File: src/rtl/mips_ctrl_pkg.sv
// Shared encodings for the ID-stage branch controller: branch types, FSM states
// and small decode helpers used by the controller and its hazard detector.
package mips_ctrl_pkg;

    localparam logic [4:0] REG_ZERO = 5'd0;

    typedef enum logic [2:0] {
        BR_NONE = 3'b000,
        BR_BEQ  = 3'b001,
        BR_BNE  = 3'b010,
        BR_BLTZ = 3'b011,
        BR_BGEZ = 3'b100,
        BR_BLEZ = 3'b101,
        BR_BGTZ = 3'b110,
        BR_RSVD = 3'b111
    } br_type_e;

    typedef enum logic {
        ST_IDLE = 1'b0,
        ST_WAIT = 1'b1
    } br_state_e;

    function automatic logic is_branch(input logic [2:0] br);
        return (br != BR_NONE) && (br != BR_RSVD);
    endfunction

    function automatic logic uses_rt(input logic [2:0] br);
        return (br == BR_BEQ) || (br == BR_BNE);
    endfunction

    // The single-operand compares (bltz..bgtz) evaluate rs against zero.
    function automatic logic cmp_zero(input logic [2:0] br);
        return (br == BR_BLTZ) || (br == BR_BGEZ) || (br == BR_BLEZ) || (br == BR_BGTZ);
    endfunction

    function automatic logic branch_taken(input logic [2:0] br, input logic eq, input logic ltz);
        case (br)
            BR_BEQ:  return eq;
            BR_BNE:  return !eq;
            BR_BLTZ: return ltz;
            BR_BGEZ: return !ltz;
            BR_BLEZ: return ltz || eq;
            BR_BGTZ: return !ltz && !eq;
            default: return 1'b0;
        endcase
    endfunction

endpackage

File: src/rtl/branch_resolve_ctrl_if.sv
// Bus between the ID stage and the branch controller. When BRCTRL_PERF_EN is
// defined the bus also carries the stall and taken-branch counters.
interface branch_resolve_ctrl_if #(
    parameter int REG_AW = 5
);
    logic [2:0]        BrTypeD;
    logic [REG_AW-1:0] RsD;
    logic [REG_AW-1:0] RtD;
    logic              RegWriteE;
    logic              MemtoRegE;
    logic [REG_AW-1:0] WriteRegE;
    logic              RegWriteM;
    logic              MemtoRegM;
    logic [REG_AW-1:0] WriteRegM;
    logic              HoldIn;
    logic              EqualD;
    logic              LtzD;
    logic              ForwardAD;
    logic              ForwardBD;
    logic              CmpBZeroD;
    logic              StallF;
    logic              StallD;
    logic              FlushE;
    logic              PCSrcD;
    logic              FlushD;
`ifdef BRCTRL_PERF_EN
    logic [31:0]       BrStallCnt;
    logic [31:0]       BrTakenCnt;

    modport master (
        output BrTypeD, RsD, RtD, RegWriteE, MemtoRegE, WriteRegE,
               RegWriteM, MemtoRegM, WriteRegM, HoldIn, EqualD, LtzD,
        input  ForwardAD, ForwardBD, CmpBZeroD, StallF, StallD, FlushE,
               PCSrcD, FlushD, BrStallCnt, BrTakenCnt
    );

    modport slave (
        input  BrTypeD, RsD, RtD, RegWriteE, MemtoRegE, WriteRegE,
               RegWriteM, MemtoRegM, WriteRegM, HoldIn, EqualD, LtzD,
        output ForwardAD, ForwardBD, CmpBZeroD, StallF, StallD, FlushE,
               PCSrcD, FlushD, BrStallCnt, BrTakenCnt
    );
`else
    modport master (
        output BrTypeD, RsD, RtD, RegWriteE, MemtoRegE, WriteRegE,
               RegWriteM, MemtoRegM, WriteRegM, HoldIn, EqualD, LtzD,
        input  ForwardAD, ForwardBD, CmpBZeroD, StallF, StallD, FlushE,
               PCSrcD, FlushD
    );

    modport slave (
        input  BrTypeD, RsD, RtD, RegWriteE, MemtoRegE, WriteRegE,
               RegWriteM, MemtoRegM, WriteRegM, HoldIn, EqualD, LtzD,
        output ForwardAD, ForwardBD, CmpBZeroD, StallF, StallD, FlushE,
               PCSrcD, FlushD
    );
`endif
endinterface

File: src/rtl/branch_resolve_ctrl_hazard.sv
// Combinational hazard check for a branch in ID: how many stall cycles it needs
// before its operands are reachable, and which operands come from the MEM ALU result.
module branch_hazard_detect
    import mips_ctrl_pkg::*;
#(
    parameter int REG_AW = 5
) (
    input  logic [2:0]        br_type,
    input  logic [REG_AW-1:0] rs,
    input  logic [REG_AW-1:0] rt,
    input  logic              reg_write_e,
    input  logic              mem_to_reg_e,
    input  logic [REG_AW-1:0] write_reg_e,
    input  logic              reg_write_m,
    input  logic              mem_to_reg_m,
    input  logic [REG_AW-1:0] write_reg_m,
    output logic [1:0]        need,
    output logic              fwd_a,
    output logic              fwd_b
);
    localparam logic [REG_AW-1:0] ZERO = REG_AW'(REG_ZERO);

    logic rt_used;
    logic h_e;
    logic h_m;

    // A load still in EX is two cycles away; an ALU result in EX or a load in MEM is one.
    always_comb begin
        rt_used = uses_rt(br_type);
        h_e = reg_write_e && (write_reg_e != ZERO) &&
              ((write_reg_e == rs) || (rt_used && (write_reg_e == rt)));
        h_m = reg_write_m && (write_reg_m != ZERO) &&
              ((write_reg_m == rs) || (rt_used && (write_reg_m == rt)));

        need = 2'd0;
        if (h_e && mem_to_reg_e) begin
            need = 2'd2;
        end else if (h_e || (h_m && mem_to_reg_m)) begin
            need = 2'd1;
        end

        fwd_a = reg_write_m && !mem_to_reg_m && (write_reg_m == rs) && (rs != ZERO);
        fwd_b = reg_write_m && !mem_to_reg_m && (write_reg_m == rt) && (rt != ZERO);
    end

endmodule

File: src/rtl/branch_resolve_ctrl.sv
// ID-stage branch resolution controller: stall sequencing, comparator operand selects
// and the taken decision. Define BRCTRL_PERF_EN to add the BrStallCnt/BrTakenCnt counters.
module branch_resolve_ctrl
    import mips_ctrl_pkg::*;
#(
    parameter int REG_AW   = 5,
    parameter int MAX_WAIT = 2
) (
    input logic                  clk,
    input logic                  rst_n,
    branch_resolve_ctrl_if.slave bus
);
    localparam int CNT_W = $clog2(MAX_WAIT + 1);

    br_state_e        state_q;
    br_state_e        state_d;
    logic [CNT_W-1:0] cnt_q;
    logic [CNT_W-1:0] cnt_d;

    logic [1:0] need;
    logic       fwd_a;
    logic       fwd_b;

    logic fwd_a_o;
    logic fwd_b_o;
    logic cmp_zero_o;
    logic stall_f_o;
    logic stall_d_o;
    logic flush_e_o;
    logic pc_src_o;
    logic flush_d_o;

    branch_hazard_detect #(.REG_AW(REG_AW)) u_hazard (
        .br_type      (bus.BrTypeD),
        .rs           (bus.RsD),
        .rt           (bus.RtD),
        .reg_write_e  (bus.RegWriteE),
        .mem_to_reg_e (bus.MemtoRegE),
        .write_reg_e  (bus.WriteRegE),
        .reg_write_m  (bus.RegWriteM),
        .mem_to_reg_m (bus.MemtoRegM),
        .write_reg_m  (bus.WriteRegM),
        .need         (need),
        .fwd_a        (fwd_a),
        .fwd_b        (fwd_b)
    );

    // In WAIT, cnt is the number of stall cycles still owed including the current one.
    always_comb begin
        state_d    = state_q;
        cnt_d      = cnt_q;
        fwd_a_o    = 1'b0;
        fwd_b_o    = 1'b0;
        cmp_zero_o = 1'b0;
        stall_f_o  = 1'b0;
        stall_d_o  = 1'b0;
        flush_e_o  = 1'b0;
        pc_src_o   = 1'b0;
        flush_d_o  = 1'b0;

        if (rst_n) begin
            if (bus.HoldIn) begin
                stall_f_o = 1'b1;
                stall_d_o = 1'b1;
            end else begin
                case (state_q)
                    ST_IDLE: begin
                        if (is_branch(bus.BrTypeD)) begin
                            if (need != 2'd0) begin
                                stall_f_o = 1'b1;
                                stall_d_o = 1'b1;
                                flush_e_o = 1'b1;
                                cnt_d     = CNT_W'(need - 2'd1);
                                state_d   = (need == 2'd2) ? ST_WAIT : ST_IDLE;
                            end else begin
                                fwd_a_o    = fwd_a;
                                fwd_b_o    = fwd_b;
                                cmp_zero_o = cmp_zero(bus.BrTypeD);
                                pc_src_o   = branch_taken(bus.BrTypeD, bus.EqualD, bus.LtzD);
                                flush_d_o  = pc_src_o;
                            end
                        end
                    end
                    ST_WAIT: begin
                        stall_f_o = 1'b1;
                        stall_d_o = 1'b1;
                        flush_e_o = 1'b1;
                        if (cnt_q <= CNT_W'(1)) begin
                            state_d = ST_IDLE;
                            cnt_d   = '0;
                        end else begin
                            cnt_d = cnt_q - CNT_W'(1);
                        end
                    end
                    default: begin
                        state_d = ST_IDLE;
                        cnt_d   = '0;
                    end
                endcase
            end
        end
    end

    always_ff @(posedge clk) begin
        if (!rst_n) begin
            state_q <= ST_IDLE;
            cnt_q   <= '0;
        end else begin
            state_q <= state_d;
            cnt_q   <= cnt_d;
        end
    end

    assign bus.ForwardAD = fwd_a_o;
    assign bus.ForwardBD = fwd_b_o;
    assign bus.CmpBZeroD = cmp_zero_o;
    assign bus.StallF    = stall_f_o;
    assign bus.StallD    = stall_d_o;
    assign bus.FlushE    = flush_e_o;
    assign bus.PCSrcD    = pc_src_o;
    assign bus.FlushD    = flush_d_o;

`ifdef BRCTRL_PERF_EN
    logic [31:0] stall_cnt_q;
    logic [31:0] stall_cnt_d;
    logic [31:0] taken_cnt_q;
    logic [31:0] taken_cnt_d;

    // Held cycles are not branch stalls, so they are excluded from the stall count.
    always_comb begin
        stall_cnt_d = stall_cnt_q + {31'd0, stall_d_o & ~bus.HoldIn};
        taken_cnt_d = taken_cnt_q + {31'd0, pc_src_o};
    end

    always_ff @(posedge clk) begin
        if (!rst_n) begin
            stall_cnt_q <= '0;
            taken_cnt_q <= '0;
        end else begin
            stall_cnt_q <= stall_cnt_d;
            taken_cnt_q <= taken_cnt_d;
        end
    end

    assign bus.BrStallCnt = stall_cnt_q;
    assign bus.BrTakenCnt = taken_cnt_q;
`endif

endmodule

File: src/flat_wrapper.sv
// flat-port wrapper written by rule: the top's interface ports become plain ports
module branch_resolve_ctrl_flat import mips_ctrl_pkg::*;
#(
    parameter int REG_AW   = 5,
    parameter int MAX_WAIT = 2
)
  (clk, rst_n, bus_BrTypeD, bus_RsD, bus_RtD, bus_RegWriteE, bus_MemtoRegE, bus_WriteRegE, bus_RegWriteM, bus_MemtoRegM, bus_WriteRegM, bus_HoldIn, bus_EqualD, bus_LtzD, bus_ForwardAD, bus_ForwardBD, bus_CmpBZeroD, bus_StallF, bus_StallD, bus_FlushE, bus_PCSrcD, bus_FlushD);
  branch_resolve_ctrl_if #(.REG_AW(REG_AW)) bus_i ();
  input logic clk;
  input logic rst_n;
  input wire logic [$bits(bus_i.BrTypeD)-1:0] bus_BrTypeD;
  input wire logic [$bits(bus_i.RsD)-1:0] bus_RsD;
  input wire logic [$bits(bus_i.RtD)-1:0] bus_RtD;
  input wire logic [$bits(bus_i.RegWriteE)-1:0] bus_RegWriteE;
  input wire logic [$bits(bus_i.MemtoRegE)-1:0] bus_MemtoRegE;
  input wire logic [$bits(bus_i.WriteRegE)-1:0] bus_WriteRegE;
  input wire logic [$bits(bus_i.RegWriteM)-1:0] bus_RegWriteM;
  input wire logic [$bits(bus_i.MemtoRegM)-1:0] bus_MemtoRegM;
  input wire logic [$bits(bus_i.WriteRegM)-1:0] bus_WriteRegM;
  input wire logic [$bits(bus_i.HoldIn)-1:0] bus_HoldIn;
  input wire logic [$bits(bus_i.EqualD)-1:0] bus_EqualD;
  input wire logic [$bits(bus_i.LtzD)-1:0] bus_LtzD;
  output wire logic [$bits(bus_i.ForwardAD)-1:0] bus_ForwardAD;
  output wire logic [$bits(bus_i.ForwardBD)-1:0] bus_ForwardBD;
  output wire logic [$bits(bus_i.CmpBZeroD)-1:0] bus_CmpBZeroD;
  output wire logic [$bits(bus_i.StallF)-1:0] bus_StallF;
  output wire logic [$bits(bus_i.StallD)-1:0] bus_StallD;
  output wire logic [$bits(bus_i.FlushE)-1:0] bus_FlushE;
  output wire logic [$bits(bus_i.PCSrcD)-1:0] bus_PCSrcD;
  output wire logic [$bits(bus_i.FlushD)-1:0] bus_FlushD;
  assign bus_i.BrTypeD = bus_BrTypeD;
  assign bus_i.RsD = bus_RsD;
  assign bus_i.RtD = bus_RtD;
  assign bus_i.RegWriteE = bus_RegWriteE;
  assign bus_i.MemtoRegE = bus_MemtoRegE;
  assign bus_i.WriteRegE = bus_WriteRegE;
  assign bus_i.RegWriteM = bus_RegWriteM;
  assign bus_i.MemtoRegM = bus_MemtoRegM;
  assign bus_i.WriteRegM = bus_WriteRegM;
  assign bus_i.HoldIn = bus_HoldIn;
  assign bus_i.EqualD = bus_EqualD;
  assign bus_i.LtzD = bus_LtzD;
  assign bus_ForwardAD = bus_i.ForwardAD;
  assign bus_ForwardBD = bus_i.ForwardBD;
  assign bus_CmpBZeroD = bus_i.CmpBZeroD;
  assign bus_StallF = bus_i.StallF;
  assign bus_StallD = bus_i.StallD;
  assign bus_FlushE = bus_i.FlushE;
  assign bus_PCSrcD = bus_i.PCSrcD;
  assign bus_FlushD = bus_i.FlushD;
  branch_resolve_ctrl #(.REG_AW(REG_AW), .MAX_WAIT(MAX_WAIT)) u_core (.clk(clk), .rst_n(rst_n), .bus(bus_i));
endmodule
File: config.mk
export PLATFORM = ihp-sg13g2
export DESIGN_NAME = branch_resolve_ctrl_flat
export DESIGN_NICKNAME = d
export VERILOG_FILES = /design/src/rtl/mips_ctrl_pkg.sv /design/src/rtl/branch_resolve_ctrl_if.sv /design/src/rtl/branch_resolve_ctrl_hazard.sv /design/src/rtl/branch_resolve_ctrl.sv /design/src/flat_wrapper.sv
export SDC_FILE = /design/constraint.sdc
export NUM_CORES = 1
export LEC_CHECK = 0
export ABC_AREA = 1
export BUFFER_PORTS_ARGS = -buffer_cell sg13g2_buf_2
export CAP_MARGIN = 10
export CORE_AREA = 22 22 85 88
export CTS_CLUSTER_DIAMETER = 40
export DETAILED_ROUTE_END_ITERATION = 16
export DIE_AREA = 0 0 107 110
export GPL_TIMING_DRIVEN = 0
export SLEW_MARGIN = 10
export SYNTH_ARGS = -nofsm -noshare
export SYNTH_HDL_FRONTEND = slang
export SYNTH_SLANG_ARGS = --single-unit
File: constraint.sdc
create_clock -name clk -period 1.8 [get_ports clk]
set_input_delay 0.09 -clock clk [delete_from_list [all_inputs] [get_ports clk]]
set_output_delay 0.09 -clock clk [all_outputs]
set_load 0.005 [all_outputs]
* Word-level counts from Yosys, hierarchy flattened *
Cells that the tools add are included.

storage, ports and cells
  register bits after elaboration = 3

cells by class
  magnitude comparators = 1
  $add $sub $neg = 2
  equality and inequality tests = 14
  reductions and logical operators = 33
  mux-type cells = 39
  bitwise gates (word level) = 2

operator list
  operator               number
  $mux W1                31
  $eq A5 B5 Y1           4
  $reduce_bool A5 Y1     4
  $logic_and A1 B1 Y1    15
  $eq A3 B3 Y1 const B   3
  $logic_or A1 B1 Y1     8
  $mux W2                4
  $eq A3 B2 Y1 const B   2
  $pmux W1 S6            1
  $ne A2 B1 Y1 const B   2
  $pmux W1 S2            2
  $pmux W2 S2            1
  $sub A2 B1 Y2 const B  2
  $eq A3 B1 Y1 const B   1
  $logic_not A1 Y1       3
  $ne A3 B3 Y1 const B   1
  $reduce_and A3 Y1      1
  $reduce_bool A3 Y1     1
  $eq A2 B2 Y1 const B   1
  $le A2 B1 Y1 const B   1
  $not A1 Y1             2
  $reduce_bool A2 Y1     1

* Longest topological paths before layout *
Gate-level depths: netlist (run 1).

  depth after elaboration = 15
  mapped depth = 13

* Hierarchy *
A second synthesis (run 1) with hierarchy kept.

second synthesis, totals
  cell total of the unflattened synthesis = 142
  area total of the unflattened synthesis = 1359.0 um^2

by module, submodules not included
  module                area an instance (um^2)  times used  cells an instance
  branch_hazard_detect  733.0                    1           78
  branch_resolve_ctrl   626.0                    1           64

* Worst setup path after synthesis (run 1) *
Ideal clock, no wire load.

  kind = input -> output
  start point = input bus_BrTypeD[1]
  end point = output bus_PCSrcD
  path buffers = 1
  arrival time = 0.843 ns
  path slack = 0.867 ns
  stages on the path = 12
  cells stage by stage = inv_2 -> nand2_2 -> nand3_1 -> nor2_1 -> nand2_1 -> nand2_2 -> nand2_2 -> nand2_1 -> nor2_2 -> nand3_1 -> a21oi_1 -> buf_1

on the way
  cells in the longest elaborated chain, start to end = 15

RTL lines
  what                                                 line                                      text
  start, declared                                      flat_wrapper.sv:11                        input wire logic [$bits(bus_i.BrTypeD)-1:0] bus_BrTypeD;
  $eq A3 B1 Y1 / $eq A3 B2 Y1 (equally long branches)  mips_ctrl_pkg.sv:28, mips_ctrl_pkg.sv:37
  $logic_or A1 B1 Y1                                   mips_ctrl_pkg.sv:28                       return (br == BR_BEQ) || (br == BR_BNE);
  $logic_and A1 B1 Y1                                  branch_resolve_ctrl_hazard.sv:33          ((write_reg_m == rs) || (rt_used && (write_reg_m == rt)));
  $logic_or A1 B1 Y1                                   branch_resolve_ctrl_hazard.sv:33
  $logic_and A1 B1 Y1                                  branch_resolve_ctrl_hazard.sv:32          h_m = reg_write_m && (write_reg_m != ZERO) &&
  $logic_and A1 B1 Y1                                  branch_resolve_ctrl_hazard.sv:38          end else if (h_e || (h_m && mem_to_reg_m)) begin
  $logic_or A1 B1 Y1                                   branch_resolve_ctrl_hazard.sv:38
  $mux W1                                              branch_resolve_ctrl_hazard.sv:38
  $mux W2                                              branch_resolve_ctrl_hazard.sv:36          if (h_e && mem_to_reg_e) begin
  $reduce_bool A2 Y1                                   branch_resolve_ctrl.sv:69                 if (need != 2'd0) begin
  $mux W1                                              --
  $mux W1 (*) (4 in series)                            --
  end, declared                                        flat_wrapper.sv:29                        output wire logic [$bits(bus_i.PCSrcD)-1:0] bus_PCSrcD;

Mark *: on every way between the ends. The rest lies on a longest branch, timed or not.

* Final worst setup path (run 1) *
  start point = input bus_BrTypeD[0]
  end point = output bus_PCSrcD

on the way
  cells in the longest elaborated chain, start to end = 15

RTL lines
  what                                                 line                                      text
  $eq A3 B1 Y1 / $eq A3 B2 Y1 (equally long branches)  mips_ctrl_pkg.sv:28, mips_ctrl_pkg.sv:37
  $logic_or A1 B1 Y1                                   mips_ctrl_pkg.sv:28
  $logic_and A1 B1 Y1                                  branch_resolve_ctrl_hazard.sv:33
  $logic_or A1 B1 Y1                                   branch_resolve_ctrl_hazard.sv:33
  $logic_and A1 B1 Y1                                  branch_resolve_ctrl_hazard.sv:32
  $logic_and A1 B1 Y1                                  branch_resolve_ctrl_hazard.sv:38
  $logic_or A1 B1 Y1                                   branch_resolve_ctrl_hazard.sv:38
  $mux W1                                              branch_resolve_ctrl_hazard.sv:38
  $mux W2                                              branch_resolve_ctrl_hazard.sv:36
  $reduce_bool A2 Y1                                   branch_resolve_ctrl.sv:69
  $mux W1                                              branch_resolve_ctrl.sv:69
  $mux W1 (*)                                          branch_resolve_ctrl.sv:68                 if (is_branch(bus.BrTypeD)) begin
  $mux W1 (*)                                          branch_resolve_ctrl.sv:66                 case (state_q)
  $mux W1 (*)                                          branch_resolve_ctrl.sv:62                 if (bus.HoldIn) begin
  $mux W1 (*)                                          branch_resolve_ctrl.sv:61                 if (rst_n) begin

Marks and branches as above.

==> flow_summary.ini, run 1 <==
[clocking]
cts.clk_slew.worst_paths_ps = 30
cts_tree = done
cts_buffer_depth = 2
h-tree-depth = 1
cts_resized = 0
clkLatencyLatePin_ps = 130
cts_sinks = 3
post-cts-setup-buffer-count = 0
cts_root_buf = buf_2
numCtsBuffers = 3
hold_buffers = 0

[final_layout]
regArea_um2 = 147.0
design_area_mm2 = 0.001662
final_cells = 167
multi_input_area_um2 = 992.5
syn_to_final_growth_pct = 31.80
drive_gt1_share_pct = 34.13
nFillCells = 275
insertedDiodeCount = 0
nNetsFinal = 200

[sta]
slew_violations = 0
tightest_slew_ps = 166.8
clock-skew-final_ps = 0.9538
rsz0062_at_grt = no
drv_fanout = 0
slew_headroom_pct = 93.35
min_period_ps = 1207
setup_violations = 0
fin_setup_tns_ps = 0
fin_ws_ps = 593.4
clock.fmax_ghz = 0.8288
hold_violations = 0
finalCritPeriodShare_pct = 67.03

[power]
power_frac_comb_pct = 42.5
clockPowerShare_pct = 20.9
report.power.total_mw = 0.2573
power.internal_mw = 0.1794
power_leakage_nw = 155.6
power.switching_mw = 0.07769
pwr-share-seq_pct = 36.6
ir_drop_mv = 2.098
p_sw_share_pct = 30.20
power_density_mw_per_mm2 = 154.8

[global_route]
grt_usage_pct = 4.106
grt_pass1_vias = 856
grt_pass1_wl_mm = 5.320
globalRoute.totalOverflow = 0
grt_max_degree = 8
antenna_found_initial = 0

[critical_path]
path_class = in2out
slowest_stage = nand3_1
crit_chain = buf_2 > nand2_1 > nand3_1 > nor2_1 > nand2_1 > nand2_2 > nand2_2 > nand2_1 > nor2_2 > nand3_1 > a21oi_1 > buf_1 > buf_2
reg2reg_to = u_core.cnt_q[0]
cp-end-kind = primary output
cp-start-kind = input port
cp_top_family = simple AND/OR/NAND/NOR gates
crit_fanout = 4
max_stage_delay_ps = 150
r2r_cells = 6
r2r-start = u_core.state_q
rrSetupSlack_ps = 990
arrival_ps = 1120
worst_path_most_repeated_cell = nand2_1
path_buf_inv = 3
critPathRequiredTime_ps = 1710

[drt]
drt-vias-per-instance = 4.940
wl_per_cell_um = 20.54
drtAntennaViolNets = 0
drt_iter0_drc = 18
drtPass1Iterations = 4
num_vias = 825
drt_wl_total_mm = 3.431
drc = 0

[floorplan]
coreArea_mm2 = 0.004041
tap_cells = 0
fp-row-count = 17
pin_count = 40
initial_core_util_pct = 31.21
fp.dieW_um = 107
die_height_um = 110
die_area_mm2 = 0.01177

[synth]
ys_types = 26
syn_inst = 122
avgSynthCellArea_um2 = 10.34
ys_warn_count = 1
netlist_area_mm2 = 0.001261
yosysSeqAreaShare_pct = 11.65
synth_seq_cells = 3

[status]
status = complete, no violations

[flow_run]
max_cap_violations = 0

[place]
numPortBuffers = 39
hpwl_mm = 3.078
place_congestion = 0.4940
place_ws_ps = 582.1
post_dp_cell_area_mm2 = 0.001629
dp_cells = 163

[worst_hold_path]
min_from = rst_n
min_path_type = in2reg
holdPathStages = 3
holdPathEnd = u_core.cnt_q[0]
layer usage:
metal | track usage, % | wire, um
Metal5 | 0 | 0
Metal4 | 0 | 14
Metal3 | 4.745 | 1222
Metal2 | 12.58 | 2194
metrics by stage:
| stage | hold slack [ps] | util (%) |
|---|---|---|
| after floorplan | 175.8 | - |
| after global placement | 280.3 | 40.32 |
| after detailed placement | 282.4 | 40.32 |
| after CTS | 151.2 | 41.13 |
| final | 150.0 | 41.13 |
| after global routing | 152.5 | 41.13 |
synthesized netlist by cell type:
cell,n,area [um^2]
nand3_1,11,99.79
nor2_1,12,87.09
nor2b_2,1,12.70
nor2b_1,3,27.22
nor3_2,2,32.66
nor4_1,2,21.77
nor3_1,4,36.29
xnor2_1,14,203.2
a21o_1,1,12.70
inv_1,11,59.88
a21oi_2,1,14.52
inv_4,1,10.89
o21ai_1,6,54.43
nand2_2,3,32.66
nand4_1,2,21.77
a21oi_1,8,72.58
buf_1,2,14.52
nand2b_2,1,14.52
nand3b_1,1,12.70
inv_2,4,29.03
nand2b_1,2,18.14
nand2_1,21,152.4
xor2_1,3,43.55
nor2_2,2,21.77
dfrbpq_1,3,147.0
tiehi,1,7.258
cell families after synthesis:
kind of cell / after synthesis / synth area share (%)
buffers and inverters: 18 / 9.065
AND/OR/NAND/NOR: 67 / 46.91
flip-flops: 3 / 11.65
other: 1 / 0.5755
AO/OA/AOI/OAI: 16 / 12.23
XOR/XNOR: 17 / 19.57
final cells by class:
type | count | share of cell area, %
tie | 3 | 1.310
buffer | 2 | 0.8734
sequential | 3 | 8.843
multi-input combinational | 100 | 59.72
inverter | 16 | 6.004
clock inverter | 1 | 0.3275
clock buffer | 3 | 1.638
timing repair buffer | 39 | 21.29
power groups by stage:
stage                     sequential [mW]  combinational, mW  clock, mW
after CTS                          0.0942              0.109     0.0549
after global routing               0.0943              0.121     0.0574
final                              0.0942              0.109     0.0538
after global placement             0.0950              0.106          0
after floorplan                    0.0947             0.0582          0
after detailed placement           0.0950              0.109          0
state kept, by name, summed over array words and instances, names as in the netlist:
name            flops
u_core.state_q      1
u_core.cnt_q        2
tightest hold or removal path: cells and delay by family:
| kind | cells | cell delay, ps |
|---|---|---|
| buf+inv | 1 | 80 |
| simple gates | 2 | 70 |
worst max path at each step:
stage	startpoint	to	slack, ps	cells after the start
finish	bus_BrTypeD[0]	bus_PCSrcD	590	13
global route	bus_BrTypeD[0]	bus_PCSrcD	410	13
global placement	bus_BrTypeD[0]	bus_PCSrcD	590	13
detailed placement	bus_BrTypeD[0]	bus_PCSrcD	580	13
floorplan	bus_BrTypeD[1]	bus_PCSrcD	870	12
CTS	bus_BrTypeD[0]	bus_PCSrcD	580	13
cell usage in the layout (no fill, tap or decap):
cell type and n:
buf_2 42, nand2_1 21, xnor2_1 14, inv_1 12, nor2_1 12, nand3_1 11
a21oi_1 8, o21ai_1 6, inv_2 4, nor3_1 4, xor2_1 3, nand2_2 3
nor2b_1 3, dfrbpq_1 3, tiehi 3, nor3_2 2, nand2b_1 2, nor2_2 2
nand4_1 2, nor4_1 2, buf_1 2, inv_4 1, a21oi_2 1, nand2b_2 1
nor2b_2 1, nand3b_1 1, a21o_1 1
(Power assumes the default switching activity.)
==> run 2: changes to the inputs <==
==> constraint.sdc (replaced) <==
create_clock -name clk -period 1 [get_ports clk]
set_input_delay 0.05 -clock clk [delete_from_list [all_inputs] [get_ports clk]]
set_output_delay 0.05 -clock clk [all_outputs]
set_load 0.005 [all_outputs]
==> flow_summary.ini, run 2 (synthesis results as in run 1) <==
[critical_path]
cp-start-kind = input port
crit_fanout = 3
path_class = in2out
critPathRequiredTime_ps = 950
arrival_ps = 1010
cp-end-kind = primary output

[place]
place_congestion = 0.4940
hpwl_mm = 3.078
place_ws_ps = -137.9
dp_cells = 163
numPortBuffers = 39

[sta]
fin_ws_ps = -59.56
min_period_ps = 1060
finalCritPeriodShare_pct = 106.0
slew_violations = 0
clock-skew-final_ps = 0.6355
hold_violations = 0
rsz0062_at_grt = yes
drv_fanout = 0
tightest_slew_ps = 161.9
clock.fmax_ghz = 0.9438
fin_setup_tns_ps = -228.0
setup_violations = 6
slew_headroom_pct = 93.54

[final_layout]
largest_reg_flops = 2
final_cells = 186
layout_commonest_cell = buf_2
fin_util_pct = 52.72
final_cell_mix = buf_2 (29), buf_1 (19), nand2_1 (17), xnor2_1 (14)
max_flop_register = u_core.cnt_q
drive_gt1_share_pct = 40.32
nFillCells = 245
syn_to_final_growth_pct = 68.92
top_regs = u_core.cnt_q: 2 flops, u_core.state_q: 1 flops
nNetsFinal = 219
insertedDiodeCount = 0

[clocking]
clkLatencyLatePin_ps = 130
h-tree-depth = 1
cts_tree = done
hold_buffers = 0
cts.clk_slew.worst_paths_ps = 30
cts_buffer_depth = 2
cts_sinks = 3
cts_root_buf = buf_2
numCtsBuffers = 3

[global_route]
grt_max_degree = 8
grt_usage_pct = 4.672
globalRoute.totalOverflow = 0
grt_pass1_vias = 941
grt_pass1_wl_mm = 5.968
antenna_found_initial = 0

[power]
power_frac_comb_pct = 50.6
power.internal_mw = 0.3820
power_density_mw_per_mm2 = 253.8
clockPowerShare_pct = 17.8
p_sw_share_pct = 29.31
pwr-share-seq_pct = 31.6
power_leakage_nw = 137.4
power.switching_mw = 0.1585
ir_drop_mv = 3.931
report.power.total_mw = 0.5406

[drt]
drt_iter0_drc = 49
drt_wl_total_mm = 4.100
drtPass1Iterations = 4
drc = 0
drt-vias-per-instance = 5.220
wl_per_cell_um = 22.04
drtAntennaViolNets = 0
num_vias = 971

[flow_run]
max_cap_violations = 0

[floorplan]
coreArea_mm2 = 0.004041
fp-row-count = 17
tap_cells = 0
initial_core_util_pct = 31.21
die_height_um = 110
pin_count = 40
fp.dieW_um = 107
die_area_mm2 = 0.01177

[worst_hold_path]
min_path_type = in2reg

[status]
violations = setup timing
status = finished with violations
## run 2: cell count changes in the layout (fill, tap and decap cells not counted), sizes merged
| cell | change |
|---|---|
| buf | +19 |
## run 2: cell type report
cell class                      instances  area, um^2  area share [%]
Inverter                               16       116.1           5.451
Tie cell                                3       21.77           1.022
Clock buffer                            3       27.22           1.278
Buffer                                  1       7.258          0.3407
Timing Repair Buffer                   59       745.7           35.01
Multi-Input combinational cell        100        1058           49.66
Clock inverter                          1       5.443          0.2555
Sequential cell                         3       148.8           6.985
## run 2: final timing paths
kind              slack [ps]  cells past startpoint              from               to
hold / removal           120                      3             rst_n  u_core.cnt_q[0]
setup / recovery         -60                     11  bus_WriteRegM[1]    bus_ForwardAD
setup reg to reg         170                      6    u_core.state_q  u_core.cnt_q[0]
hold reg to reg          300                      2   u_core.cnt_q[1]  u_core.cnt_q[1]
## run 2: metal layers
| layer | GRT usage (%) | vias to the layer above | wire (um) |
|---|---|---|---|
| Metal5 | 0 | - | 0 |
| Metal4 | 0.1225 | 0 | 90 |
| Metal3 | 5.223 | 21 | 1319 |
| Metal2 | 14.42 | 429 | 2689 |
| Metal1 | - | 521 | - |
## run 2: repair_timing
item,CTS,global route
setup endpoints to repair,6,11
hold endpoints to repair,0,0
setup buffers,14,8
resized for setup,25,11
gates cloned,0,0
pin swaps,21,14
## run 2: metrics by stage
| step | hold slack (ps) | cell area (um^2) |
|---|---|---|
| after floorplan | 135.8 | 1276 |
| after global placement | 240.3 | 1629 |
| after detailed placement | 250.4 | 1629 |
| after CTS | 111.2 | 2018 |
| after global routing | 125.9 | 2130 |
| final | 118.8 | 2130 |
## run 2: critical path: stages
cell     delay (ps)
buf_2            70
xor2_1          130
nor2_1           60
nand4_1          50
buf_4           100
a21oi_2          60
nor2_2           80
nand3_1         120
buf_2           130
nor3_2           70
buf_2            90
## run 2: power groups by stage
| stage | Sequential [mW] | Clock (mW) | Combinational (mW) |
|---|---|---|---|
| detailed placement | 0.171 | 0 | 0.196 |
| floorplan | 0.171 | 0 | 0.105 |
| CTS | 0.170 | 0.0988 | 0.252 |
| finish | 0.171 | 0.0961 | 0.274 |
| global placement | 0.171 | 0 | 0.191 |
| global route | 0.171 | 0.103 | 0.296 |
==> run 3: changes to the inputs <==
--- a/config.mk
+++ b/config.mk
@@ -13,6 +13,7 @@
 export DETAILED_ROUTE_END_ITERATION = 16
 export DIE_AREA = 0 0 107 110
 export GPL_TIMING_DRIVEN = 0
+export RECOVER_POWER = 100
 export SLEW_MARGIN = 10
 export SYNTH_ARGS = -nofsm -noshare
 export SYNTH_HDL_FRONTEND = slang
==> flow_summary.ini, run 3 (synthesis results as in run 1) <==
[status]
status = finished with violations
violations = setup timing

[power]
ir_drop_mv = 3.912
power_density_mw_per_mm2 = 254.1
power_leakage_nw = 137.7
report.power.total_mw = 0.5399

[global_route]
grt_usage_pct = 4.672
globalRoute.totalOverflow = 0
grt_pass1_wl_mm = 5.968
antenna_found_initial = 0
grt_pass1_vias = 941
grt_max_degree = 8

[clocking]
numCtsBuffers = 3
cts_root_buf = buf_2
cts_tree = done
clkLatencyLatePin_ps = 130
cts_buffer_depth = 2
h-tree-depth = 1
cts_sinks = 3
cts.clk_slew.worst_paths_ps = 30

[final_layout]
final_cells = 186
drive_gt1_share_pct = 39.78
insertedDiodeCount = 0
nNetsFinal = 219
design_area_mm2 = 0.002125
final_cell_mix = buf_2 (29), buf_1 (19), nand2_1 (17), xnor2_1 (14)
top_regs = u_core.cnt_q: 2 flops, u_core.state_q: 1 flops
largest_reg_flops = 2
layout_commonest_cell = buf_2
max_flop_register = u_core.cnt_q
fin_util_pct = 52.58
syn_to_final_growth_pct = 68.49

[floorplan]
coreArea_mm2 = 0.004041
die_height_um = 110
pin_count = 40
tap_cells = 0
initial_core_util_pct = 31.21
die_area_mm2 = 0.01177
fp-row-count = 17
fp.dieW_um = 107

[drt]
drt_wl_total_mm = 4.107
wl_metal3_mm = 1.313
drtPass1Iterations = 4
wl_per_cell_um = 22.08
drt-vias-per-instance = 5.204
drtAntennaViolNets = 0
num_vias = 968
drt-metal2-wl_mm = 2.697
drc = 0
metal4_length_um = 96
drt_iter0_drc = 49

[sta]
finalCritPeriodShare_pct = 106.0
fin_setup_tns_ps = -234.3
rsz0062_at_grt = yes
min_period_ps = 1060
clock.fmax_ghz = 0.9436
slew_violations = 0
hold_violations = 0
fin_ws_ps = -59.81
holdWs_ps = 116.6
clock-skew-final_ps = 0.6450
setup_violations = 6
slew_headroom_pct = 93.54
tightest_slew_ps = 161.9
drv_fanout = 0

[place]
numPortBuffers = 39
post_dp_cell_area_mm2 = 0.001629
dp_cells = 163
hpwl_mm = 3.078
place_congestion = 0.4940
place_ws_ps = -137.9

[critical_path]
rrSetupSlack_ps = 170
cp-end-kind = primary output
crit_fanout = 3
critPathRequiredTime_ps = 950
arrival_ps = 1010
cp-start-kind = input port
path_class = in2out

[worst_hold_path]
min_path_type = in2reg

[flow_run]
max_cap_violations = 0
[run 3: cell type report]
type	instances	area, um^2
plain buffers	1	7.258
clock buffers	3	27.22
fillers	245	1916
inverters	16	116.1
tie cells	3	21.77
multi-input cells	100	1052
repair buffers	59	745.7
flip-flops and latches	3	148.8
clock inverters	1	5.443
[run 3: worst max-delay path: stages]
cell,delay (ps)
buf_2,70
xor2_1,130
nor2_1,60
nand4_1,50
buf_4,100
a21oi_2,60
nor2_2,80
nand3_1,120
buf_2,130
nor3_2,70
buf_2,90
[run 3: path summary, 6_finish.rpt]
kind | from | to | cells past startpoint
max | bus_WriteRegM[1] | bus_ForwardAD | 11
min | rst_n | u_core.state_q | 3
max reg2reg | u_core.state_q | u_core.cnt_q[0] | 6
min reg2reg | u_core.cnt_q[1] | u_core.cnt_q[1] | 2
[run 3: repair_timing]
action                                  4_1_cts  5_1_grt
hold buffers                                  0        0
setup buffers                                14        8
cloned                                        0        0
endpoints found under the setup margin        6       11
pin swaps                                    21       14
gates resized for setup                      25       11
[run 3: power breakdown]
part           switching [mW]  internal [mW]
Sequential            0.00308          0.168
Clock                  0.0347         0.0613
Combinational           0.120          0.153
Total                   0.158          0.382
[run 3: routing by layer]
layer | GRT usage [%] | vias up | share of wire (%)
Metal5 | 0 | - | 0
Metal4 | 0.1225 | 0 | 2.3
Metal3 | 5.223 | 23 | 32
Metal2 | 14.42 | 424 | 66
Metal1 | - | 521 | -
